## src/rtl/glb_arbiter.sv

```systemverilog
// Round-robin arbiter sharing the single GLB port between the DMA and PE-side requesters.
// Optional GLB_ARB_DMA_PRIO_EN gives requester 0 (tiling DMA) fixed priority over the rest.
module glb_arbiter #(
    parameter int unsigned ADDR_WIDTH = 32,
    parameter int unsigned DATA_WIDTH = 8,
    parameter int unsigned NUM_REQ    = 4
) (
    input  logic                            clk,
    input  logic                            rst,
    input  logic [NUM_REQ-1:0]              req_valid,
    output logic [NUM_REQ-1:0]              req_ready,
    input  logic [NUM_REQ-1:0]              req_we,
    input  logic [NUM_REQ*ADDR_WIDTH-1:0]   req_addr,
    input  logic [NUM_REQ*DATA_WIDTH*4-1:0] req_w_data,
    output logic [NUM_REQ-1:0]              rsp_valid,
    output logic [DATA_WIDTH*4-1:0]         rsp_data,
    output logic [ADDR_WIDTH-1:0]           glb_r_addr,
    input  logic [DATA_WIDTH*4-1:0]         glb_r_data,
    output logic                            glb_we,
    output logic [ADDR_WIDTH-1:0]           glb_w_addr,
    output logic [DATA_WIDTH*4-1:0]         glb_w_data,
    output logic [$clog2(NUM_REQ)-1:0]      grant_id
);

    localparam int unsigned WORD_W = DATA_WIDTH * 4;
    localparam int unsigned ID_W   = $clog2(NUM_REQ);

    logic [ID_W-1:0]       ptr;
    logic [ID_W-1:0]       ptr_nxt_c;
    logic                  found_c;
    logic                  accept_c;
    logic [ID_W-1:0]       gnt_idx_c;
    logic [ID_W-1:0]       cand_c;
    logic                  gnt_we_c;
    logic [ADDR_WIDTH-1:0] gnt_addr_c;
    logic [WORD_W-1:0]     gnt_data_c;

    logic                  tag1_v;
    logic [ID_W-1:0]       tag1_id;
    logic                  tag2_v;
    logic [ID_W-1:0]       tag2_id;

    // Rotating search from ptr; first valid requester wins
    always_comb begin
        found_c   = 1'b0;
        gnt_idx_c = '0;
        cand_c    = '0;
`ifdef GLB_ARB_DMA_PRIO_EN
        if (req_valid[0]) begin
            found_c   = 1'b1;
            gnt_idx_c = '0;
        end
`endif
        for (int unsigned k = 0; k < NUM_REQ; k++) begin
            cand_c = ID_W'((32'(ptr) + k) % NUM_REQ);
            if (!found_c && req_valid[cand_c]) begin
                found_c   = 1'b1;
                gnt_idx_c = cand_c;
            end
        end
    end

    assign accept_c   = found_c & rst;
    assign req_ready  = accept_c ? (NUM_REQ'(1) << gnt_idx_c) : '0;
    assign gnt_we_c   = req_we[gnt_idx_c];
    assign gnt_addr_c = req_addr[gnt_idx_c*ADDR_WIDTH +: ADDR_WIDTH];
    assign gnt_data_c = req_w_data[gnt_idx_c*WORD_W +: WORD_W];

    // Pointer moves past the winner; DMA priority grants leave it alone
    always_comb begin
        ptr_nxt_c = ptr;
`ifdef GLB_ARB_DMA_PRIO_EN
        if (accept_c && (gnt_idx_c != '0)) begin
            ptr_nxt_c = ID_W'((32'(gnt_idx_c) + 32'd1) % NUM_REQ);
        end
`else
        if (accept_c) begin
            ptr_nxt_c = ID_W'((32'(gnt_idx_c) + 32'd1) % NUM_REQ);
        end
`endif
    end

    // Command issue: one registered GLB command per accepted request
    always_ff @(posedge clk or negedge rst) begin
        if (!rst) begin
            ptr        <= '0;
            grant_id   <= '0;
            glb_we     <= 1'b0;
            glb_w_addr <= '0;
            glb_w_data <= '0;
            glb_r_addr <= '0;
        end else begin
            ptr    <= ptr_nxt_c;
            glb_we <= accept_c & gnt_we_c;
            if (accept_c) begin
                grant_id <= gnt_idx_c;
                if (gnt_we_c) begin
                    glb_w_addr <= gnt_addr_c;
                    glb_w_data <= gnt_data_c;
                end else begin
                    glb_r_addr <= gnt_addr_c;
                end
            end
        end
    end

    // Read tag pipeline: stage 1 aligns with glb_r_addr, stage 2 with glb_r_data
    always_ff @(posedge clk or negedge rst) begin
        if (!rst) begin
            tag1_v    <= 1'b0;
            tag1_id   <= '0;
            tag2_v    <= 1'b0;
            tag2_id   <= '0;
            rsp_valid <= '0;
            rsp_data  <= '0;
        end else begin
            tag1_v    <= accept_c & ~gnt_we_c;
            tag1_id   <= gnt_idx_c;
            tag2_v    <= tag1_v;
            tag2_id   <= tag1_id;
            rsp_valid <= tag2_v ? (NUM_REQ'(1) << tag2_id) : '0;
            if (tag2_v) begin
                rsp_data <= glb_r_data;
            end
        end
    end

endmodule

```

## config.mk

```make
export PLATFORM = asap7
export DESIGN_NAME = glb_arbiter
export DESIGN_NICKNAME = d
export VERILOG_FILES = /design/src/rtl/glb_arbiter.sv
export SDC_FILE = /design/constraint.sdc
export NUM_CORES = 1
export LEC_CHECK = 0
export ABC_AREA = 1
export BUFFER_PORTS_ARGS = -buffer_cell BUFx4_ASAP7_75t_R
export CORE_MARGIN = 2.5
export CORE_UTILIZATION = 56
export CORNER = TC
export DETAILED_ROUTE_END_ITERATION = 12
export PLACE_DENSITY = 0.95
export SYNTH_ARGS = -nofsm -noshare
export SYNTH_HDL_FRONTEND = slang
export SYNTH_SLANG_ARGS = --single-unit
```

## constraint.sdc

```tcl
# times in ps, capacitances in fF
create_clock -name clk -period 1005 [get_ports clk]
set_input_delay 201 -clock clk [delete_from_list [all_inputs] [get_ports clk]]
set_output_delay 201 -clock clk [all_outputs]
set_load 1 [all_outputs]
```

==> results of run 1 <==
==> sequential cells by signal, summed over array words and instances (netlist names) <==
register    cells
tag2_v          1
rsp_valid       4
glb_w_data     32
tag1_v          1
ptr             2
rsp_data       32
grant_id        2
glb_we          1
glb_r_addr     32
tag1_id         2
tag2_id         2
glb_w_addr     32
==> cell type report <==
cell class / instances / area, µm² / area share
Sequential cell: 143 / 54.2 / 0.260
Tie cell: 143 / 6.25 / 0.0300
Timing Repair Buffer: 455 / 47.0 / 0.225
Multi-Input combinational cell: 849 / 82.8 / 0.397
Tap cell: 120 / 3.50 / 0.0168
Clock inverter: 15 / 2.93 / 0.0141
Inverter: 190 / 8.38 / 0.0402
Clock buffer: 17 / 3.37 / 0.0162
==> logic make-up (layout without fill, tap and decap cells) <==
logic type / count (synthesis) / count (layout)
AOI/OAI and AO/OA: 310 / 310
buffers and inverters: 301 / 677
and+or+nand+nor: 537 / 537
other: 1 / 143
DFF: 143 / 143
xor gates and xnor gates: 2 / 2
==> cell usage in the layout, fill, tap and decap left out, types with 5 or more instances in the layout <==
cell | Yosys | layout
BUFx3 | 19 | 13
AND2x2 | 5 | 5
NOR2x1 | 52 | 52
BUFx4 | 4 | 437
NAND2x1 | 211 | 211
TIEHIx1 | 1 | 143
AOI21x1 | 8 | 8
INVx1 | 189 | 187
BUFx10 | 0 | 16
DFFASRHQNx1 | 143 | 143
OAI21x1 | 266 | 266
AND3x1 | 263 | 263
AO21x1 | 34 | 34
==> cells in the mapped netlist (2+ instances only) <==
library cell,number,area share
NAND3x1,3,0.0031
OR3x1,2,0.0011
BUFx4,4,0.0026
AO21x1,34,0.019
BUFx4f,7,0.0053
DFFASRHQNx1,143,0.35
NOR2x1,52,0.029
BUFx6f,2,0.0019
AND3x1,263,0.15
AND2x2,5,0.0028
OAI21x1,266,0.20
BUFx3,19,0.011
AOI21x1,8,0.0060
INVx1,189,0.054
NAND2x1,211,0.12
BUFx2,79,0.037
==> through the flow <==
stage | utilization | instance area (µm²) | std cells | setup WS [ps]
2_1_floorplan | - | 160 | 1436 | 342
3_3_place_gp | 0.752 | 201 | 1898 | 246
3_5_place_dp | 0.752 | 201 | 1898 | 236
4_1_cts | 0.776 | 208 | 1930 | 229
5_1_grt | 0.778 | 208 | 1932 | 209
6_report | 0.778 | 208 | 1932 | 231
==> per-layer routing <==
metal / track usage / part of all wire
M2: 0.242 / 0.27
M3: 0.222 / 0.41
M4: 0.102 / 0.22
M5: 0.0706 / 0.091
M6: 0 / 0.0018
M7: 0 / 0
==> worst max-delay path, cell delays in order, from the launching register on <==
cell	delay, ps
DFFASRHQNx1	133
INVx2	51
NAND2x1	28
NAND2x1	13
NAND2x1	20
NAND2x2	23
NOR2x1	26
NAND2x1	20
NAND3x1	28
BUFx3	66
AND3x1	43
BUFx4	25
==> worst max-delay path by stage <==
stage / start / end / slack [ps]
floorplan: req_valid[0] / req_ready[0] / 342
global placement: req_valid[1] / glb_w_addr[31] / 246
detailed placement: req_valid[1] / glb_w_addr[31] / 236
CTS: ptr[0] / req_ready[3] / 229
global route: ptr[0] / req_ready[3] / 209
finish: ptr[0] / req_ready[3] / 231
==> metrics.cfg, run 1 <==
[status]
run_status=complete, but fails checks
violations=slew limit

[setup_path]
critical_path.reg2reg.endpoint=glb_r_addr[31]
setup.reg_to_reg.worst_slack_ps=277
worstPathRequired_ps=804
timing.setup.critical_path_class=reg -> out
worstSetupEndpointType=output pin
cp_data_arrival_time_ps=573
crit-reg2reg-launch=ptr[0]
timing.critical_path.from_type=flop
r2r.worst_path.cells=13
crit_path_max_fanout=28

[clocking]
worst_skew_pair.late_latency_ps=86
post_cts_resized=0
clockRootBuffer=BUFx4
cts_tree=done
cts.sinks=143
cts-buffers-inserted=17
htree_levels=4
hold_buffers=0
post_cts.repair.setup_buffers=0
cts_buffer_depth=2
clk_pin_slew_worst_paths_ps=18

[timing]
final-max-slew-violation-count=59
final_cycle_utilization_of_the_critical_path=0.770
timing.final.crit_period_ps=774
setup_violations=0
grt_setup_unrepaired=no
max_slew_margin=-0.185
fin_setup_tns_ps=0
achievable_freq_ghz=1.29
timing.final.hold_violations=0
worstMarginPinSlew_ps=379
skew_ps=5.33
hold_slack_ps=44.5

[worst_hold_path]
worstHoldPathCells=1
worstHoldStart=tag1_id[1]
hold_class=reg -> reg
holdPathEnd=tag2_id[1]

[synthesis]
dominant_combinational_cell_family_by_area_after_synthesis=simple AND/OR/NAND/NOR gates
yosysSeqAreaShare=0.351
yosysWarnings=1
synthDistinctLibCells=23
synth_async_sr_flop_share=1.00
ys.flop_type=DFFASRHQNx1
average_cell_area_after_synthesis_um2=0.119
simple_gate_fraction_of_synth_area=0.306
synth_compound_area_frac=0.228
synth_xor_area_frac=0.00208
flip_flop_and_latch_count_after_synthesis=143
syn_inst=1294
post_synthesis_instance_area_um2=154
adder_cell_share_of_the_synthesized_area=0

[global_routing]
grt_pass1_wl_mm=7.31
global_route.usage.total=0.127
grt_pass1_vias=12600
grt_max_degree=132
congestion_overflow_gr=0

[die]
initial_utilization=0.576
dieHeight_um=21.6
floorplan.io_pins=437
std_cell_rows=60
die_area_um2=466
core_area_um2=268
die-width_um=21.6

[detailed_routing]
m4WireLength_mm=1.12
detail-route-antenna-nets=0
drt-m2-wl_mm=1.39
avgViaCountPerCell=7.07
drt_first_iter_violations=383
detailroute.via_count=13700
drt-wirelength-per-cell_um=2.63
final_routed_drc_violation_total=0
postRouteWirelength_mm=5.08
drt_first_pass_iters=4
wl_m3_mm=2.10

[final_layout]
antennaDiodeCount=0
areaGrowthSynthToFinish_pct=35.1
drive_gt1_frac=0.275
nNetsFinal=2097
fillerInstances=1276

[placed_design]
dpl.hpwl_mm=3.99
place.port_buffers=436
finalWeightedCongestion=0.590

[job]
cap_viol_max_count=0

Power of run 1 is not shown: default switching activity piles up to over one toggle a cycle in this logic, so the estimate is an artifact.
==> inputs of run 2 (changes only) <==
--- a/config.mk
+++ b/config.mk
@@ -8,10 +8,10 @@
 export ABC_AREA = 1
 export BUFFER_PORTS_ARGS = -buffer_cell BUFx4_ASAP7_75t_R
 export CORE_MARGIN = 2.5
-export CORE_UTILIZATION = 56
+export CORE_UTILIZATION = 52
 export CORNER = TC
 export DETAILED_ROUTE_END_ITERATION = 12
-export PLACE_DENSITY = 0.95
+export PLACE_DENSITY = 0.92
 export SYNTH_ARGS = -nofsm -noshare
 export SYNTH_HDL_FRONTEND = slang
 export SYNTH_SLANG_ARGS = --single-unit
==> constraint.sdc (replaced) <==
# times in ps, capacitances in fF
create_clock -name clk -period 759 [get_ports clk]
set_input_delay 151.8 -clock clk [delete_from_list [all_inputs] [get_ports clk]]
set_output_delay 151.8 -clock clk [all_outputs]
set_load 1 [all_outputs]
==> run 2 against run 1 <==
Net effect: the flow still finishes with violations (slew limit); first-iteration DRC count fell by 5.0%; clock skew rose by 0.77 ps; cell count rose by 0.31%; flip-flop and latch count did not move; via count up 0.48%; setup slack got worse by 130 ps; die area rose by 5.9%; design area decreased by 0.15%; critical path depth fell by 1; hold slack improved by 2.6 ps; register-to-register slack got worse by 150 ps; clock-buffer cell count is 3 higher; critical endpoint is now req_ready[2].
==> metrics.cfg, run 2 (synthesized netlist as in run 1, its figures left out) <==
[status]
run_status=complete, but fails checks  ; unchanged
violations=slew limit  ; unchanged

[clocking]
cts_tree=done  ; unchanged
htree_levels=4  ; unchanged
clockRootBuffer=BUFx4  ; unchanged
cts_buffer_depth=2  ; unchanged
hold_buffers=0  ; unchanged
post_cts.repair.setup_buffers=0  ; unchanged
cts.sinks=143  ; unchanged
post_cts_resized=0  ; unchanged
clk_pin_slew_worst_paths_ps=18  ; about the same
worst_skew_pair.late_latency_ps=86  ; about the same
cts-buffers-inserted=17  ; unchanged

[setup_path]
worstSetupEndpointType=output pin  ; unchanged
critical_path.most_common_cell=NAND2x1  ; unchanged
setup.reg_to_reg.worst_slack_ps=130  ; was 277 ps
cp_data_arrival_time_ps=507  ; was 573 ps
slowest_delay_ps=131  ; was 133 ps
worstPathRequired_ps=607  ; was 804 ps
crit_path_max_fanout=16  ; was 28
slowest_stage=DFFASRHQNx1  ; unchanged
critical-path-top-delay-family=simple AND/OR/NAND/NOR gates  ; unchanged
path_buf_inv=2  ; was 3
cell_by_cell_trace_of_the_critical_path=INVx2 -> NAND2x1 -> NAND2x1 -> NAND2x1 -> NAND2x2 -> NOR2x1 -> NAND2x1 -> NAND3x1 -> AND3x1 -> BUFx4  ; was INVx2 -> NAND2x1 -> NAND2x1 -> NAND2x1 -> NAND2x2 -> NOR2x1 -> NAND2x1 -> NAND3x1 -> BUFx3 -> AND3x1 -> BUFx4
timing.setup.critical_path_class=reg -> out  ; unchanged
r2r.worst_path.cells=14  ; was 13
critical_path.reg2reg.endpoint=glb_w_addr[19]  ; was glb_r_addr[31]
crit-reg2reg-launch=ptr[0]  ; unchanged
timing.critical_path.from_type=flop  ; unchanged

[detailed_routing]
detail-route-antenna-nets=0  ; unchanged
drt_first_pass_iters=4  ; unchanged
avgViaCountPerCell=7.08  ; was 7.07
drt_first_iter_violations=364  ; was 383
drt-wirelength-per-cell_um=2.65  ; was 2.63 µm
postRouteWirelength_mm=5.14  ; was 5.08 mm
final_routed_drc_violation_total=0  ; unchanged
detailroute.via_count=13700  ; about the same

[die]
die-width_um=22.2  ; was 21.6 µm
die_area_um2=494  ; was 466 µm²
core_area_um2=292  ; was 268 µm²
floorplan.io_pins=437  ; unchanged
initial_utilization=0.528  ; was 0.576
std_cell_rows=63  ; was 60
dieHeight_um=22.2  ; was 21.6 µm

[final_layout]
drive_gt1_frac=0.275  ; unchanged
areaGrowthSynthToFinish_pct=34.9  ; was 35.1%
leading_cell_type_in_the_layout_fill_and_taps_excluded=BUFx4  ; unchanged
nNetsFinal=2097  ; unchanged
final_util=0.712  ; was 0.778
antennaDiodeCount=0  ; unchanged
post-route-cell-area_um2=208  ; about the same
mostFrequentLayoutCells=BUFx4, OAI21x1, AND3x1  ; unchanged

[placed_design]
finalWeightedCongestion=0.600  ; was 0.590
place.port_buffers=436  ; unchanged
placedInstanceArea_um2=202  ; was 201 µm²
dpl.hpwl_mm=4.05  ; was 3.99 mm

[global_routing]
grt_max_degree=129  ; was 132
grt_pass1_vias=12400  ; was 12600
grt_pass1_wl_mm=7.44  ; was 7.31 mm
congestion_overflow_gr=0  ; unchanged
global_route.usage.total=0.123  ; was 0.127

[timing]
final-max-slew-violation-count=25  ; was 59
worstMarginPinSlew_ps=328  ; was 379 ps
skew_ps=6.09  ; was 5.33 ps
setup_violations=0  ; unchanged
achievable_freq_ghz=1.52
grt_setup_unrepaired=no  ; unchanged
final_cycle_utilization_of_the_critical_path=0.868
fin_setup_tns_ps=0  ; unchanged
timing.final.crit_period_ps=659
max_slew_margin=-0.0257  ; was -0.185
timing.final.hold_violations=0  ; unchanged

[worst_hold_path]
hold_class=reg -> reg  ; unchanged
worstHoldPathCells=1  ; unchanged
holdPathEnd=tag2_v  ; was tag2_id[1]
worstHoldStart=tag1_v  ; was tag1_id[1]

[job]
cap_viol_max_count=0  ; unchanged

==> run 2: worst max path at each step <==
stage	endpoint	start	slack (ps)	depth (start not counted)
after floorplan	req_ready[0]	req_valid[0]	194	12
after global placement	glb_w_addr[3]	ptr[0]	193	14
after detailed placement	glb_w_addr[3]	ptr[0]	184	14
after CTS	req_ready[1]	ptr[0]	104	11
after global routing	req_ready[1]	ptr[0]	82	11
final	req_ready[2]	ptr[0]	100	10
==> run 2: worst reg2reg max path, delay by kind of cell (launching register included) <==
kind | cells | stage delay [ps]
and+or+nand+nor | 10 | 339
DFF | 1 | 131
AOI/OAI and AO/OA | 1 | 12
buffers and inverters | 3 | 124
==> run 2: layout make-up <==
cell class	count	area (µm²)
fill	1397	84.0
multi-input combinational	849	82.8
sequential	143	54.2
timing repair buffer	455	46.5
inverter	190	8.38
tie	143	6.25
clock buffer	20	3.85
tap	126	3.67
clock inverter	12	2.48
==> run 2: routing by layer <==
layer,up-vias,track usage,routed length [µm]
M5,4,0.0499,356
M1,5037,-,-
M3,1422,0.218,2160
M2,7042,0.244,1470
M7,-,0,0
M6,0,0,0
M4,223,0.100,1160
==> run 2: stage by stage <==
step,hold WS (ps),setup slack (ps),cells
6_report,47.1,100,1938
5_1_grt,48.0,81.9,1938
4_1_cts,47.7,104,1938
3_5_place_dp,48.3,184,1906
3_3_place_gp,47.0,193,1906
2_1_floorplan,46.6,194,1436
Power of run 2 is left out for the same reason.
